<file path="config.mk">
export PLATFORM = ihp-sg13g2
export DESIGN_NAME = shift_rows_pipe
export DESIGN_NICKNAME = d
export VERILOG_FILES = /design/src/rtl/shift_rows_pipe.sv
export SDC_FILE = /design/constraint.sdc
export NUM_CORES = 1
export LEC_CHECK = 0
export ABC_AREA = 1
export BUFFER_PORTS_ARGS = -buffer_cell sg13g2_buf_4
export CELL_PAD_IN_SITES_DETAIL_PLACEMENT = 1
export CELL_PAD_IN_SITES_GLOBAL_PLACEMENT = 1
export CORE_ASPECT_RATIO = 0.7
export CORE_UTILIZATION = 39
export DETAILED_ROUTE_END_ITERATION = 8
export PLACE_DENSITY = 0.83
export SLEW_MARGIN = 20
export SYNTH_ARGS = -nofsm -noshare
export SYNTH_HDL_FRONTEND = slang
export SYNTH_SLANG_ARGS = --single-unit
export TNS_END_PERCENT = 10
</file>
<file path="constraint.sdc">
create_clock -name clock -period 4.8 [get_ports clock]
set_clock_uncertainty 0.2 [all_clocks]
set_input_delay 0.96 -clock clock [delete_from_list [all_inputs] [get_ports clock]]
set_output_delay 0.96 -clock clock [all_outputs]
set_load 0.005 [all_outputs]
</file>
<file path="src/rtl/shift_rows_pipe.sv">
// shift_rows_pipe: pipelined Rijndael ShiftRows/InvShiftRows for Nb=4/6/8 with valid/ready, tag and flush.
// Slot 0 captures the permuted state; later slots pass it through unchanged.
module shift_rows_pipe #(
  parameter int NB     = 4,
  parameter int STAGES = 1,
  parameter int TAG_W  = 4
) (
  input  logic                             clock,
  input  logic                             reset,
  input  logic                             flush,
  input  logic                             in_valid,
  output logic                             in_ready,
  input  logic [32*NB-1:0]                 in_data,
  input  logic                             in_inverse,
  input  logic [TAG_W-1:0]                 in_tag,
  output logic                             out_valid,
  input  logic                             out_ready,
  output logic [32*NB-1:0]                 out_data,
  output logic [TAG_W-1:0]                 out_tag,
  output logic [$clog2(STAGES+1)-1:0]      occupancy
);
  localparam int W  = 32*NB;
  localparam int OW = $clog2(STAGES+1);

  if (!(NB == 4 || NB == 6 || NB == 8)) begin : g_bad_nb
    $error("shift_rows_pipe: NB must be 4, 6 or 8");
  end

  logic [W-1:0]       w_perm;
  logic [STAGES-1:0]  r_v;
  logic [W-1:0]       r_d [STAGES];
  logic [TAG_W-1:0]   r_t [STAGES];
  logic [STAGES:0]    w_free;
  logic               w_in_xfer;
  logic               w_out_xfer;

  // Rijndael-256 uses offsets 0,1,3,4; the narrower blocks use 0,1,2,3.
  for (genvar c = 0; c < NB; c++) begin : g_col
    for (genvar r = 0; r < 4; r++) begin : g_row
      localparam int S = (NB == 8 && r > 1) ? r + 1 : r;
      localparam int F = (c + S) % NB;
      localparam int I = (c - S + NB) % NB;
      assign w_perm[W-1-8*(4*c+r) -: 8] = in_inverse ? in_data[W-1-8*(4*I+r) -: 8]
                                                     : in_data[W-1-8*(4*F+r) -: 8];
    end
  end

  // A slot may load when it is empty or its content moves on this edge.
  always_comb begin
    w_free[STAGES] = out_ready;
    for (int i = STAGES - 1; i >= 0; i--) w_free[i] = !r_v[i] || w_free[i+1];
  end

  assign in_ready   = !reset && !flush && w_free[0];
  assign w_in_xfer  = in_valid && in_ready;
  assign w_out_xfer = out_valid && out_ready && !flush;
  assign out_valid  = r_v[STAGES-1];
  assign out_data   = r_d[STAGES-1];
  assign out_tag    = r_t[STAGES-1];

  always_ff @(posedge clock or posedge reset) begin
    if (reset) begin
      r_v       <= '0;
      occupancy <= '0;
      for (int i = 0; i < STAGES; i++) begin
        r_d[i] <= '0;
        r_t[i] <= '0;
      end
    end else begin
      if (w_free[0]) begin
        r_v[0] <= w_in_xfer;
        r_d[0] <= w_perm;
        r_t[0] <= in_tag;
      end
      for (int i = 1; i < STAGES; i++) begin
        if (w_free[i]) begin
          r_v[i] <= r_v[i-1];
          r_d[i] <= r_d[i-1];
          r_t[i] <= r_t[i-1];
        end
      end
      if (flush) r_v <= '0;
      occupancy <= flush ? '0 : occupancy + OW'(w_in_xfer) - OW'(w_out_xfer);
    end
  end
endmodule
</file>
# After elaboration in Yosys (flattened, before gate mapping)
# Index checks and enable logic that the tools add are counted.
[word_totals] regBits=134 out_inout_bits=135 in_bits=138
[classes] n_reduce_logical=10 n_mux=11 addsub=2
[ops] operator="8-bit two-way mux" count=8
[ops] operator="1-bit logical AND" count=5
[ops] operator="1-bit logical NOT" count=3
[ops] operator="1-bit two-way mux" count=3
[ops] operator="2-bit nonzero test" count=1
[ops] operator="1-bit adder" count=1
[ops] operator="1-bit logical OR" count=1
[ops] operator="1-bit subtractor" count=1

# Longest topological paths before layout
[depth] depth_word=7 ltp_mapped=8 mapped_depth_nobuf=6

# Least setup slack after synthesis
# Ideal clock, no wire load.
[synth_path] path_type="input -> output" from="input out_ready" to="output in_ready" t_arrival_ns=1.302 path_slack_ns=2.338 n_path_buf=2 required_ns=3.640 path_stages=6 path_cell_list="inv_2 > nand2_2 > buf_8 > buf_4 > nand2_1 > inv_1"
[synth_via] elab_chain_cells=2
[synth_lines] item="from (decl)" line="17" text="input logic out_ready,"
[synth_lines] item="1-bit logical OR" line="51" text="for (int i = STAGES - 1; i >= 0; i--) w_free[i] = !r_v[i] || w_free[i+1];"
[synth_lines] item="1-bit logical AND" line="54" text="assign in_ready = !reset && !flush && w_free[0];"
[synth_lines] item="to (decl)" line="12" text="output logic in_ready,"
# Every way passes these cells.

# Worst setup path in the final report
# Same ends and word-level chain as after synthesis.

==> results.py <==
metrics = {
    "critical_path": {
        "critPathKind": "primary input to output port",
        "r2r_start": "out_valid$_DFFE_PP0P_",
        "cp-end-kind": "output port",
        "r2r_end": "out_data[35]$_DFFE_PP0P_",
        "arrival_ns": 1.59,
        "required_ns": 3.64,
        "start_kind": "primary input",
        "reg2reg_setup_slack_ns": 2.84,
        "path_max_fanout": 8,
        "r2r_cells": 9,
    },
    "layout": {
        "layout-drive-gt1-share_pct": 43.6,
        "final_core_util_pct": 59.8,
        "fin_nets": 1010,
        "syn2layout_area_growth_pct": 47.4,
        "diodes": 0,
    },
    "job": {
        "cap_violations": 0,
    },
    "route": {
        "dr.pass1.iters": 4,
        "drt_iter0_markers": 253,
        "totalWireLength_mm": 31.2,
        "wl_metal3_mm": 12.1,
        "metal2Wirelength_mm": 18.2,
        "drc": 0,
        "vias_per_cell": 5.95,
        "wl_metal4_um": 866,
        "ant_nets": 0,
        "wl_per_cell_um": 35.6,
        "vias": 5209,
    },
    "synthesis": {
        "synth_nets": 651,
        "seq_area_frac_synth_pct": 59.1,
        "syn_area_per_cell_um2": 21.6,
        "yosys.area.top_type": "dfrbpq_1",
        "synthFlopType": "dfrbpq_1",
        "synth_area_um2": 11100,
        "yosysMostFrequentCell": "dfrbpq_1",
        "synth_commonest_cells": "134 x dfrbpq_1, 69 x inv_1, 69 x nand2_1, 68 x mux2_1, 64 x a22oi_1",
        "syn_inst": 513,
        "synth.distinct_cells": 20,
        "yosys_warnings": 1,
        "synth-seq-cells": 134,
        "synth_top_area_share_pct": 59.1,
        "synth_area_leaders": "dfrbpq_1 59%, mux2_1 11%, a21oi_2 7.3%, a22oi_1 6.3%, nand2_1 4.5%",
    },
    "grt": {
        "antenna_found_initial": 0,
        "grt_pass1_wl_mm": 46.1,
        "grt_overflow": 0,
        "grt_pass1_vias": 5725,
        "grtUsageTotal_pct": 9.86,
        "grt_max_degree": 17,
    },
    "clock_tree": {
        "cts_tree": "done",
        "cts_setup_buffers": 0,
        "cts_sinks": 134,
        "cts_root_buf": "buf_8",
        "clock_path_buffers": 3,
        "cts_htree_levels": 5,
        "clkTransAtPathRegs_ns": 0.02,
        "numCtsBuffers": 49,
        "holdBufCountCts": 0,
        "clock_latency_ns": 0.36,
        "cts_resized": 0,
    },
    "placed_design": {
        "hpwlAfterDp_mm": 25.0,
        "gp_congestion": 0.542,
        "port_buffers": 272,
    },
    "timing": {
        "fmax_mhz": 363,
        "rsz0062_at_grt": "no",
        "tns_ns": 0,
        "holdWs_ns": 0.101,
        "worstMarginPinSlew_ns": 0.268,
        "drv_fanout": 1,
        "period_minus_slack_ns": 2.75,
        "slew_viol_final": 0,
        "hold_viol_final": 0,
        "fin_crit_sh_pct": 57.3,
        "setup_viol": 0,
        "relSlewSlack_pct": 89.3,
    },
    "floorplanning": {
        "start_util_pct": 40.6,
        "die_x_um": 237,
        "io_pins": 273,
        "n_tap_cell": 0,
        "die_h_um": 176,
        "coreArea_um2": 27400,
        "dieArea_um2": 41700,
        "num_rows": 36,
    },
    "run_status": {
        "violations": "fanout limit",
        "status": "complete, but fails checks",
    },
    "power": {
        "finalPower_w": 0.00336,
        "p_leak_nw": 767,
        "ir_drop_mv": 4.88,
        "power_density_nw_per_um2": 205,
    },
    "hold_path": {
        "whs_endpoint": "out_data[112]$_DFFE_PP0P_",
        "worstHoldStart": "out_data[112]$_DFFE_PP0P_",
        "min_path_cells": 2,
        "worstHoldPathType": "flip-flop to flip-flop",
    },
}
==> cells in the final DEF (no fill, tap or decap) <==
cell type | synthesis | routed
inv_1 | 69 | 75
buf_1 | 6 | 71
a21oi_2 | 56 | 56
nor2b_2 | 1 | 1
a21oi_1 | 8 | 8
buf_4 | 16 | 272
a22oi_1 | 64 | 64
nand3_1 | 1 | 1
inv_4 | 1 | 1
o21ai_1 | 1 | 1
inv_2 | 1 | 1
mux2_1 | 68 | 68
buf_16 | 7 | 16
nand2_1 | 69 | 69
nor2_1 | 1 | 1
buf_8 | 6 | 33
inv_8 | 1 | 1
dfrbpq_1 | 134 | 134
nand2_2 | 1 | 1
xnor2_1 | 2 | 2
==> worst max-delay path by stage <==
stage / from / depth (start not counted) / end
4_1_cts: out_ready / 7 / in_ready
6_report: out_ready / 7 / in_ready
3_5_place_dp: out_ready / 7 / in_ready
2_1_floorplan: reset / 1 / occupancy$_DFF_PP0_
5_1_grt: out_ready / 7 / in_ready
3_3_place_gp: out_ready / 7 / in_ready
==> cell families (layout without fill, tap and decap cells) <==
family / count (synthesis) / count (layout) / synth area share, %
muxes: 68 / 68 / 11.1
and+or+nand+nor: 73 / 73 / 4.87
DFF: 134 / 134 / 59.1
buffers and inverters: 107 / 470 / 10.3
AOI/OAI and AO/OA: 129 / 129 / 14.3
xor gates and xnor gates: 2 / 2 / 0.261
==> layer usage <==
metal | vias to the layer above | share of wire, % | GRT usage (%)
Metal4 | 0 | 2.8 | 0.291
Metal5 | - | 0 | 0
Metal2 | 2512 | 58 | 26.8
Metal1 | 2588 | - | -
Metal3 | 109 | 39 | 13.7
==> stage by stage <==
| step | worst slack (ns) | cells | instance area, µm² |
|---|---|---|---|
| after floorplan | 1.14 | 513 | 11100 |
| after global placement | 2.06 | 821 | 14800 |
| after detailed placement | 2.04 | 821 | 14800 |
| after CTS | 2.04 | 876 | 16400 |
| after global routing | 1.97 | 876 | 16400 |
| final | 2.05 | 876 | 16400 |
==> layout make-up <==
cell class / instances / area [µm²]
fill: 1652 / 11000
sequential: 134 / 6560
timing repair buffer: 343 / 4460
multi-input combinational: 272 / 3390
clock buffer: 49 / 1500
inverter: 72 / 412
clock inverter: 6 / 32.7
==> worst max-delay path: stages <==
cell	delay (ns)
buf_4	0.07
inv_2	0.03
nand2_2	0.11
buf_1	0.21
nand2_1	0.09
inv_1	0.04
buf_4	0.09
==> flip-flops by register name, summed over array words and instances (netlist names) <==
signal / count
occupancy: 1
out_data: 128
out_tag: 4
out_valid: 1
==> power by group <==
part | total [W] | internal (W) | switching (W)
Sequential | 0.00163 | 0.00159 | 0.0000393
Clock | 0.00141 | 0.000990 | 0.000415
Combinational | 0.000330 | 0.000195 | 0.000134
Total | 0.00336 | 0.00277 | 0.000588
No activity file was read; power rests on OpenSTA's default activity.
